File: src/rtl/fetch_unit_if.sv
// Bus between the fetch unit and its environment: instruction-memory port,
// decode-stage controls (stall/redirect) and the issued instruction.
interface fetch_unit_if;
    // imem_req/imem_ack: imem_req and imem_addr are held stable from the first
    // requesting cycle until the cycle in which imem_ack=1 is seen with
    // imem_req=1; that cycle completes the read and imem_rdata must be valid in
    // it. An imem_ack while imem_req=0 carries nothing and is ignored.
    logic        imem_req;
    logic [15:0] imem_addr;
    logic        imem_ack;
    logic [31:0] imem_rdata;
    logic        stall;
    logic        redirect;
    logic [15:0] redirect_addr;
    logic [31:0] ir;
    logic [3:0]  opcode;
    logic        ir_valid;
    logic [15:0] pc;
    logic [15:0] pc_plus1;
    logic        fetch_err;
    logic [1:0]  dbg_state;

    modport master (
        output imem_req, imem_addr, ir, opcode, ir_valid, pc, pc_plus1,
               fetch_err, dbg_state,
        input  imem_ack, imem_rdata, stall, redirect, redirect_addr
    );

    modport slave (
        input  imem_req, imem_addr, ir, opcode, ir_valid, pc, pc_plus1,
               fetch_err, dbg_state,
        output imem_ack, imem_rdata, stall, redirect, redirect_addr
    );
endinterface

File: src/rtl/fetch_unit.sv
// Instruction fetch FSM (START/FETCH/ISSUE) with in-flight redirect squashing.
// Define FETCH_TIMEOUT_EN to add the fetch wait-timeout and sticky fetch_err.
module fetch_unit #(
    parameter logic [15:0] RESET_PC = 16'h0000,
    parameter int unsigned TIMEOUT  = 15
) (
    input  logic          clk,
    input  logic          rst,
    fetch_unit_if.master  bus
);

    localparam logic [1:0] START = 2'd0;
    localparam logic [1:0] FETCH = 2'd1;
    localparam logic [1:0] ISSUE = 2'd2;

    // TIMEOUT must fit the 4-bit wait counter.
    if (TIMEOUT < 1 || TIMEOUT > 15) begin : g_bad_timeout
        $error("fetch_unit: TIMEOUT must be in 1..15");
    end

    logic [1:0]  state_q, state_d;
    logic [15:0] fpc_q, fpc_d;
    logic [15:0] pc_q, pc_d;
    logic [31:0] ir_q, ir_d;
    logic        ir_valid_q, ir_valid_d;
    logic        squash_q, squash_d;
    logic [15:0] sq_addr_q, sq_addr_d;
    logic        req_w;
    logic        ack_seen;

`ifdef FETCH_TIMEOUT_EN
    localparam logic [3:0] TIMEOUT_LAST = 4'(TIMEOUT - 1);

    logic [3:0] wait_cnt_q, wait_cnt_d;
    logic       idle_q, idle_d;
    logic       fetch_err_q, fetch_err_d;

    assign req_w         = (state_q == FETCH) && !idle_q;
    assign bus.fetch_err = fetch_err_q;
`else
    assign req_w         = (state_q == FETCH);
    assign bus.fetch_err = 1'b0;
`endif

    assign ack_seen      = req_w && bus.imem_ack;
    assign bus.imem_req  = req_w;
    assign bus.imem_addr = fpc_q;
    assign bus.ir        = ir_q;
    assign bus.opcode    = ir_q[31:28];
    assign bus.ir_valid  = ir_valid_q;
    assign bus.pc        = pc_q;
    assign bus.pc_plus1  = pc_q + 16'd1;
    assign bus.dbg_state = state_q;

    always_comb begin
        state_d    = state_q;
        fpc_d      = fpc_q;
        pc_d       = pc_q;
        ir_d       = ir_q;
        ir_valid_d = ir_valid_q;
        squash_d   = squash_q;
        sq_addr_d  = sq_addr_q;
`ifdef FETCH_TIMEOUT_EN
        wait_cnt_d  = wait_cnt_q;
        idle_d      = 1'b0;
        fetch_err_d = fetch_err_q;
`endif
        case (state_q)
            START: state_d = FETCH;
            FETCH: begin
                if (ack_seen) begin
                    // A redirect in the ack cycle squashes just like an earlier one,
                    // and the newest target wins.
                    if (squash_q || bus.redirect) begin
                        fpc_d    = bus.redirect ? bus.redirect_addr : sq_addr_q;
                        squash_d = 1'b0;
                    end else begin
                        ir_d       = bus.imem_rdata;
                        pc_d       = fpc_q;
                        ir_valid_d = 1'b1;
                        state_d    = ISSUE;
                    end
                end else if (bus.redirect) begin
                    squash_d  = 1'b1;
                    sq_addr_d = bus.redirect_addr;
                end
`ifdef FETCH_TIMEOUT_EN
                if (ack_seen) begin
                    wait_cnt_d = 4'd0;
                end else if (req_w) begin
                    if (wait_cnt_q == TIMEOUT_LAST) begin
                        wait_cnt_d  = 4'd0;
                        fetch_err_d = 1'b1;
                        idle_d      = 1'b1;
                    end else begin
                        wait_cnt_d = wait_cnt_q + 4'd1;
                    end
                end
`endif
            end
            ISSUE: begin
                // While stalled, a pending redirect is held by decode until stall drops.
                if (!bus.stall) begin
                    fpc_d      = bus.redirect ? bus.redirect_addr : fpc_q + 16'd1;
                    ir_valid_d = 1'b0;
                    state_d    = FETCH;
                end
            end
            default: state_d = START;
        endcase
    end

    always_ff @(posedge clk) begin
        if (rst) begin
            state_q    <= START;
            fpc_q      <= RESET_PC;
            pc_q       <= RESET_PC;
            ir_q       <= 32'h0;
            ir_valid_q <= 1'b0;
            squash_q   <= 1'b0;
            sq_addr_q  <= 16'h0;
`ifdef FETCH_TIMEOUT_EN
            wait_cnt_q  <= 4'd0;
            idle_q      <= 1'b0;
            fetch_err_q <= 1'b0;
`endif
        end else begin
            state_q    <= state_d;
            fpc_q      <= fpc_d;
            pc_q       <= pc_d;
            ir_q       <= ir_d;
            ir_valid_q <= ir_valid_d;
            squash_q   <= squash_d;
            sq_addr_q  <= sq_addr_d;
`ifdef FETCH_TIMEOUT_EN
            wait_cnt_q  <= wait_cnt_d;
            idle_q      <= idle_d;
            fetch_err_q <= fetch_err_d;
`endif
        end
    end

endmodule

File: src/flat_wrapper.sv
// flat-port wrapper written by rule: the top's interface ports become plain ports
module fetch_unit_flat 
#(
    parameter logic [15:0] RESET_PC = 16'h0000,
    parameter int unsigned TIMEOUT  = 15
)
  (clk, rst, bus_imem_req, bus_imem_addr, bus_ir, bus_opcode, bus_ir_valid, bus_pc, bus_pc_plus1, bus_fetch_err, bus_dbg_state, bus_imem_ack, bus_imem_rdata, bus_stall, bus_redirect, bus_redirect_addr);
  fetch_unit_if bus_i ();
  input  logic clk;
  input  logic rst;
  output wire logic [$bits(bus_i.imem_req)-1:0] bus_imem_req;
  output wire logic [$bits(bus_i.imem_addr)-1:0] bus_imem_addr;
  output wire logic [$bits(bus_i.ir)-1:0] bus_ir;
  output wire logic [$bits(bus_i.opcode)-1:0] bus_opcode;
  output wire logic [$bits(bus_i.ir_valid)-1:0] bus_ir_valid;
  output wire logic [$bits(bus_i.pc)-1:0] bus_pc;
  output wire logic [$bits(bus_i.pc_plus1)-1:0] bus_pc_plus1;
  output wire logic [$bits(bus_i.fetch_err)-1:0] bus_fetch_err;
  output wire logic [$bits(bus_i.dbg_state)-1:0] bus_dbg_state;
  input wire logic [$bits(bus_i.imem_ack)-1:0] bus_imem_ack;
  input wire logic [$bits(bus_i.imem_rdata)-1:0] bus_imem_rdata;
  input wire logic [$bits(bus_i.stall)-1:0] bus_stall;
  input wire logic [$bits(bus_i.redirect)-1:0] bus_redirect;
  input wire logic [$bits(bus_i.redirect_addr)-1:0] bus_redirect_addr;
  assign bus_imem_req = bus_i.imem_req;
  assign bus_imem_addr = bus_i.imem_addr;
  assign bus_ir = bus_i.ir;
  assign bus_opcode = bus_i.opcode;
  assign bus_ir_valid = bus_i.ir_valid;
  assign bus_pc = bus_i.pc;
  assign bus_pc_plus1 = bus_i.pc_plus1;
  assign bus_fetch_err = bus_i.fetch_err;
  assign bus_dbg_state = bus_i.dbg_state;
  assign bus_i.imem_ack = bus_imem_ack;
  assign bus_i.imem_rdata = bus_imem_rdata;
  assign bus_i.stall = bus_stall;
  assign bus_i.redirect = bus_redirect;
  assign bus_i.redirect_addr = bus_redirect_addr;
  fetch_unit #(.RESET_PC(RESET_PC), .TIMEOUT(TIMEOUT)) u_core (.clk(clk), .rst(rst), .bus(bus_i));
endmodule
File: config.mk
export PLATFORM = ihp-sg13g2
export DESIGN_NAME = fetch_unit_flat
export DESIGN_NICKNAME = d
export VERILOG_FILES = /design/src/rtl/fetch_unit_if.sv /design/src/rtl/fetch_unit.sv /design/src/flat_wrapper.sv
export SDC_FILE = /design/constraint.sdc
export NUM_CORES = 1
export LEC_CHECK = 0
export ABC_AREA = 1
export ABC_CLOCK_PERIOD_IN_PS = 5500
export BUFFER_PORTS_ARGS = -buffer_cell sg13g2_buf_2
export CORE_AREA = 30 30 198 151
export DETAILED_ROUTE_END_ITERATION = 16
export DIE_AREA = 0 0 228 181
export SETUP_SLACK_MARGIN = 0.02
export SKIP_CTS_REPAIR_TIMING = 1
export SLEW_MARGIN = 20
export SYNTH_ARGS = -nofsm -noshare
export SYNTH_HDL_FRONTEND = slang
export SYNTH_SLANG_ARGS = --single-unit
File: constraint.sdc
create_clock -name clk -period 5.5 [get_ports clk]
set_clock_uncertainty 0.1 [all_clocks]
set_input_delay 1.1 -clock clk [delete_from_list [all_inputs] [get_ports clk]]
set_output_delay 1.1 -clock clk [all_outputs]
set_load 0.01 [all_outputs]
# After elaboration in Yosys (flattened, before gate mapping)
# Cells that the tools add are included.
[op_classes]
n_addsub = 2
n_mul = 0
div_mod_pow = 0
order_cmp = 0
n_eq_ne = 7
n_shift = 0
n_mux = 17
bitwise_logic = 2
n_reduce_logical = 11
[ops]
columns = ["op", "n"]
rows = [
  ["two-way mux 16 bit", 5],
  ["adder 16 x 1 -> 16 bit (second input constant)", 2],
  ["case mux 16 bit (2 select lines)", 1],
  ["!= test 2 bit (second input constant)", 5],
  ["AND reduction 3 bit", 3],
  ["AND reduction 4 bit", 2],
  ["two-way mux 1 bit", 6],
  ["two-way mux 2 bit", 3],
  ["case mux 2 bit (3 select lines)", 1],
  ["nonzero test 2 bit", 2],
  ["equality test 2 x 1 -> 1 bit (second input constant)", 1],
  ["equality test 2 bit (second input constant)", 1],
  ["zero test 2 bit", 1],
  ["inverter 1 bit", 2],
  ["case mux 1 bit (2 select lines)", 1],
  ["AND reduction 2 bit", 1],
  ["logical AND 1 bit", 1],
  ["logical OR 1 bit", 1],
]
[word_totals]
regBits = 84
latchBits = 0
ramBits = 0
mem_bits_ro = 0
n_memories = 0

# Logic depth before layout (Yosys ltp)
# Gate-level depths: netlist of run 1.
[depth]
ltp_word = 4
mapped_depth = 14
ltp_nobuf = 14

# Worst setup path before layout of run 1
# OpenSTA, ideal clock, no wires.
[synth_timing]
path_type = "reg2out"
startpoint = "register u_core.pc_q[1], in the netlist u_core.bus.pc[1]"
endpoint = "output bus_pc_plus1[15]"
arrival_ns = 1.437
t_required_ns = 4.300
slack_ns = 2.863
stages_incl_launch_ff = 15
path_cell_list = "dfrbpq_1 > nand3_1 > nor2_2 > nand2_2 > nor2_2 > nand2_2 > nor2_2 > nand2_1 > nor2_1 > nand2_1 > nor2_2 > nand2_1 > nor2_1 > nand2_1 > xnor2_1"
[synth_via]
elab_chain_len = 1
[synth_rtl]
columns = ["element", "line_no", "source"]
rows = [
  ["start: declaration", "fetch_unit.sv:23", "logic [15:0] pc_q, pc_d;"],
  ["start signal: assignment", "fetch_unit.sv:130", "pc_q <= pc_d;"],
  ["adder 16 x 1 -> 16 bit", "fetch_unit.sv:52", "assign bus.pc_plus1 = pc_q + 16'd1;"],
  ["end: declaration", "flat_wrapper.sv:17", "output wire logic [$bits(bus_i.pc_plus1)-1:0] bus_pc_plus1;"],
]
# No other way between the ends.

# Worst setup path after layout of run 1
# Ends and elaborated chain as after synthesis.

==> results.toml, run 1 <==
[route]
viasPerCell = 5.09
drc = 0
wl_per_cell_um = 24.6
dr.pass1.iters = 4
routed-via-count = 3926
antenna_left = 0
drtIter0Drc = 166
wl_metal3_um = 8960
wl_metal4_um = 133
wirelength_metal2_um = 9880
routed_wl_um = 19000

[clock_tree]
cts_buffer_depth = 2
cts_buffers = 17
root_buffer = "buf_8"
cts_tree = "built"
clock-sinks = 84
clk_transition_reported_paths_ns = 0.03
htreeDepth = 4
clk_latency_ns = 0.30

[timing]
setup_viol = 0
grt_setup_unrepaired = "false"
finalCritPeriodShare_pct = 59.9
post-route-min-period_ns = 3.30
setup_ws_ns = 2.20
hold_viol_final = 0
setup_tns_ns = 0
slew_headroom_pct = 77.1
worst_slew_pin_slew_ns = 0.575
drv_fanout = 1
clock.fmax_mhz = 303
drv_slew = 0

[worst_hold_path]
holdPathEnd = "u_core.bus.ir[15]$_SDFFE_PP0P_"
hold_path_depth = 2
hold_start = "u_core.bus.ir[15]$_SDFFE_PP0P_"
hold_class = "register to register"

[global_routing]
grt_use_total_pct = 6.10
grt_max_degree = 17
antenna_found_initial = 0
grt_pass1_wl_um = 28200
grt_pass1_vias = 4122
grt_remaining_overflow = 0

[yosys]
yosys.area.top_type_share_pct = 53.2
ys_seq_elements = 84
synth_seq_area_share_pct = 53.2
yosys_warnings = 1
syn_inst = 515
synth_area_um2 = 7730
synth.largest_area_cell = "dfrbpq_1"
synth_cell_types = 27
syn-mean-instance-area_um2 = 15.0
ys_top_cells_by_area = "dfrbpq_1, a21oi_1, o21ai_1, inv_1, nand2_1"

[run_status]
violations = "fanout limit"
status = "complete, but fails checks"

[die]
ios = 142
start_util_pct = 39.4
die_w_um = 228
die_h_um = 181
dieArea_um2 = 41300
tapCellCount = 0
rows = 31
core_um2 = 19600

[power_and_ir_drop]
ir_worst_vdd_uv = 3580
p_leak_nw = 627
pwr_density_cell_nw_per_um2 = 160

[cells_and_area]
layout_common_cells = "buf_2, inv_1, dfrbpq_1, tiehi, a21oi_1"
utilization_pct = 53.2
multi_input_area_um2 = 2890
area_growth_syn_to_layout_pct = 35.0
nets = 815
diodes = 0
final_common_cell = "buf_2"
final_layout_size_suffix_gt1_share_pct = 22.2
fillers = 1146
seqCellArea_um2 = 4120
fin_area_um2 = 10400
final_cells = 772

[worst_setup_path]
worst_ep_required_time_ns = 4.30
critical_path_class = "register to primary output"
critPathLaunchType = "register"
cp.arrival_ns = 2.10
reg2reg_depth = 13
ff2ff_setup_slack_ns = 3.50
r2r-start = "u_core.bus.dbg_state[0]$_SDFFE_PP0P_"
end_kind = "primary output"
crit_fanout = 5
timing.rr.end = "u_core.bus.ir[29]$_SDFFE_PP0P_"

[placement]
dp_cells = 743
io_buffers = 140
place_area_um2 = 9620
gp_congestion = 0.567
dp_hpwl_um = 16000
dp_slack_ns = 2.51

[run]
cap_violations = 0
[sequential cells by signal, summed over array words and instances (netlist names)]
name / flops
u_core.bus.ir_valid: 1
u_core.bus.dbg_state: 2
u_core.bus.pc: 16
u_core.bus.ir: 32
u_core.bus.imem_addr: 16
u_core.sq_addr_q: 16
u_core.squash_q: 1
[cell families (layout without fill, tap and decap cells)]
logic type      after synthesis  after routing  synth area share [%]
compound gates              177            177                  21.5
xor+xnor                     15             15                  2.82
buf+inv                     115            289                  9.18
flops                        84             84                  53.2
other cells                   2             85                 0.188
simple gates                122            122                  13.1
[worst max-delay path: stages, from the launching register on]
cell	delay, ns
dfrbpq_1	0.23
nand3_1	0.18
nor2_2	0.11
nand2_2	0.08
nor2_2	0.08
nand2_2	0.08
nor2_2	0.07
nand2_1	0.09
nor2_1	0.11
nand2_1	0.11
nor2_2	0.08
nand2_1	0.09
nor2_1	0.15
nand2_1	0.11
xnor2_1	0.12
buf_2	0.10
[per-layer routing]
metal,up-vias,global-route usage [%],part of all wire [%]
Metal2,1718,14.2,52
Metal4,0,0,0.70
Metal5,-,0,0
Metal1,2179,-,-
Metal3,29,10.5,47
[final cells by class]
cell class	instances	area share (%)
multi-input combinational	314	27.7
clock buffer	17	7.18
tie	85	5.91
inverter	80	4.19
clock inverter	12	0.626
sequential	84	39.4
timing repair buffer	180	15.0
[Yosys cell counts]
library cell   n
dfrbpq_1      84
nor2_1        35
nand2b_2       1
nor2b_1        4
tielo          1
nand2_1       46
nand3b_1       2
nor2_2         4
inv_1         79
nor3_2         3
a221oi_1       6
buf_1         33
buf_8          1
nand2b_1       4
nor3_1         3
o21ai_1       78
tiehi          1
nand2_2        4
buf_2          1
xor2_1         2
a21oi_2        1
a21oi_1       82
a22oi_1       10
nand3_1       14
inv_2          1
xnor2_1       13
nand4_1        2
[power by group]
part | internal (mW) | switching [mW]
logic | 0.0549 | 0.0838
clock network | 0.441 | 0.202
registers | 0.873 | 0.0188
[worst max path at each step]
stage,from,to,slack [ns],cells after the start
5_1_grt,u_core.bus.pc[1]$_SDFFE_PP0P_,bus_pc_plus1[15],1.96,15
2_1_floorplan,u_core.bus.pc[1]$_SDFFE_PP0P_,bus_pc_plus1[15],2.86,14
4_1_cts,u_core.bus.pc[1]$_SDFFE_PP0P_,bus_pc_plus1[15],2.16,15
3_5_place_dp,u_core.bus.pc[1]$_SDFFE_PP0P_,bus_pc_plus1[15],2.51,15
3_3_place_gp,u_core.bus.pc[1]$_SDFFE_PP0P_,bus_pc_plus1[15],2.59,15
6_report,u_core.bus.pc[1]$_SDFFE_PP0P_,bus_pc_plus1[15],2.20,15
[metrics by stage]
| stage | power, mW | hold WS, ns |
|---|---|---|
| after floorplan | 0.970 | 0.179 |
| after global placement | 1.04 | 0.174 |
| after detailed placement | 1.04 | 0.179 |
| after CTS | 1.69 | 0.188 |
| after global routing | 1.73 | 0.203 |
| final | 1.67 | 0.186 |
(Power assumes the default switching activity.)
==> inputs of run 2 (changes only) <==
--- a/config.mk
+++ b/config.mk
@@ -6,11 +6,12 @@
 export NUM_CORES = 1
 export LEC_CHECK = 0
 export ABC_AREA = 1
-export ABC_CLOCK_PERIOD_IN_PS = 5500
+export ABC_CLOCK_PERIOD_IN_PS = 2900
 export BUFFER_PORTS_ARGS = -buffer_cell sg13g2_buf_2
 export CORE_AREA = 30 30 198 151
 export DETAILED_ROUTE_END_ITERATION = 16
 export DIE_AREA = 0 0 228 181
+export PLACE_DENSITY = 0.66
 export SETUP_SLACK_MARGIN = 0.02
 export SKIP_CTS_REPAIR_TIMING = 1
 export SLEW_MARGIN = 20
==> constraint.sdc (replaced) <==
create_clock -name clk -period 2.9 [get_ports clk]
set_clock_uncertainty 0.1 [all_clocks]
set_input_delay 0.58 -clock clk [delete_from_list [all_inputs] [get_ports clk]]
set_output_delay 0.58 -clock clk [all_outputs]
set_load 0.01 [all_outputs]
==> run 2 against run 1 <==
- the run still ends with fanout limit unresolved
- clock power grew 89%
- sequential power grew 89%
- via count grew 0.76%
- non-clock buffer count grew 1
- combinational power grew 91%
- global-route usage is essentially flat
- wire length grew 0.89%
- first-iteration DRC count shrank 13%
- critical path depth is the same
- total power grew 90%
- sequential share of layout area shrank 0.089 points
- largest cell class unchanged
- highest routed layer is now Metal5
==> results.toml, run 2 (synthesis results as in run 1) <==
[run_status]
status = "complete, but fails checks"
violations = "fanout limit"

[worst_setup_path]
critPathLaunchType = "register"
worst_ep_required_time_ns = 2.22
cp.arrival_ns = 1.92
critical_path_class = "register to primary output"
crit_fanout = 5
end_kind = "primary output"

[timing]
post-route-min-period_ns = 2.60
slew_headroom_pct = 84.3
setup_viol = 0
clock.fmax_mhz = 384
drv_slew = 0
hold_viol_final = 0
finalCritPeriodShare_pct = 89.8
setup_tns_ns = 0
setup_ws_ns = 0.295
drv_fanout = 1
worst_slew_pin_slew_ns = 0.394
grt_setup_unrepaired = "false"

[die]
die_w_um = 228
die_h_um = 181
dieArea_um2 = 41300
rows = 31
start_util_pct = 39.4
ios = 142
tapCellCount = 0
core_um2 = 19600

[cells_and_area]
nets = 816
diodes = 0
multi_input_area_um2 = 2910
final_layout_size_suffix_gt1_share_pct = 22.8
seqCellArea_um2 = 4120
final_common_cell = "buf_2"
largest_reg_flops = 32
fillers = 1136
area_growth_syn_to_layout_pct = 35.3
utilization_pct = 53.3
layout_common_cells = "buf_2, inv_1, dfrbpq_1, tiehi, a21oi_1"

[run]
cap_violations = 0

[route]
antenna_left = 0
drtIter0Drc = 144
routed_wl_um = 19100
dr.pass1.iters = 4
viasPerCell = 5.12
wl_per_cell_um = 24.8
drc = 0
routed-via-count = 3956

[clock_tree]
cts_buffer_depth = 2
cts_tree = "built"
clock-sinks = 84
clk_latency_ns = 0.30
cts_buffers = 17
htreeDepth = 4
root_buffer = "buf_8"
clk_transition_reported_paths_ns = 0.03

[worst_hold_path]
hold_class = "register to register"

[global_routing]
grtUsagemetal3_pct = 10.6
metal4_usage_pct = 0
antenna_found_initial = 0
grt_remaining_overflow = 0
metal2_usage_pct = 14.3
grt_use_total_pct = 6.15
grt_pass1_vias = 4055
top_usage_layer = "Metal2"
grt_pass1_wl_um = 28400
grt_max_degree = 17

[power_and_ir_drop]
p_leak_nw = 627
pwr_density_cell_nw_per_um2 = 304
ir_worst_vdd_uv = 6030

[placement]
dp_slack_ns = 0.435
dp_hpwl_um = 15900
io_buffers = 140
gp_congestion = 0.558
run 2: cell count changes in the layout (fill, tap and decap cells not counted), sizes merged:
| cell | change |
|---|---|
| buf | +1 |
run 2: metal layers:
| metal | up-vias | wire length, µm |
|---|---|---|
| Metal5 | - | 7 |
| Metal4 | 2 | 172 |
| Metal3 | 48 | 9070 |
| Metal2 | 1734 | 9890 |
| Metal1 | 2172 | - |
run 2: where the power goes:
group          switching, mW  internal (mW)  total, mW
sequential            0.0363           1.66       1.69
combinational          0.160          0.105      0.265
clock                  0.387          0.838       1.22
run 2: cell type report:
class                           instances  share of cell area (%)
Clock inverter                         12                   0.624
Sequential cell                        84                    39.3
Tie cell                               85                    5.90
Timing Repair Buffer                  181                    15.0
Multi-Input combinational cell        314                    27.8
Clock buffer                           17                    7.16
Inverter                               80                    4.18
run 2: path summary, 6_finish.rpt:
path / start / slack (ns) / depth (start not counted) / endpoint
max: u_core.bus.pc[0]$_SDFFE_PP0P_ / 0.30 / 15 / bus_pc_plus1[15]
min: u_core.bus.ir[7]$_SDFFE_PP0P_ / 0.18 / 2 / u_core.bus.ir[7]$_SDFFE_PP0P_
max reg2reg: u_core.bus.imem_addr[0]$_SDFFE_PP0P_ / 1.04 / 10 / u_core.bus.imem_addr[14]$_SDFFE_PP0P_
min reg2reg: u_core.bus.ir[7]$_SDFFE_PP0P_ / 0.18 / 2 / u_core.bus.ir[7]$_SDFFE_PP0P_
run 2: critical path, cell delays in order, from the launching register on:
cell	delay [ns]
dfrbpq_1	0.23
nand3_1	0.17
nor2_2	0.11
nand2_2	0.08
nor2_2	0.08
nand2_2	0.08
nor2_2	0.07
nand2_1	0.10
nor2_2	0.09
nand2_2	0.07
nor2_2	0.08
nand2_2	0.08
nor2_2	0.10
nand2_1	0.08
xnor2_1	0.11
buf_2	0.09
run 2: per-stage QoR:
stage	hold WS, ns	cell area, µm²	cells	power [mW]
2_1_floorplan	0.179	8330	598	1.84
3_3_place_gp	0.175	9630	744	1.97
3_5_place_dp	0.177	9630	744	1.97
4_1_cts	0.186	10400	773	3.21
5_1_grt	0.204	10500	773	3.30
6_report	0.185	10500	773	3.18
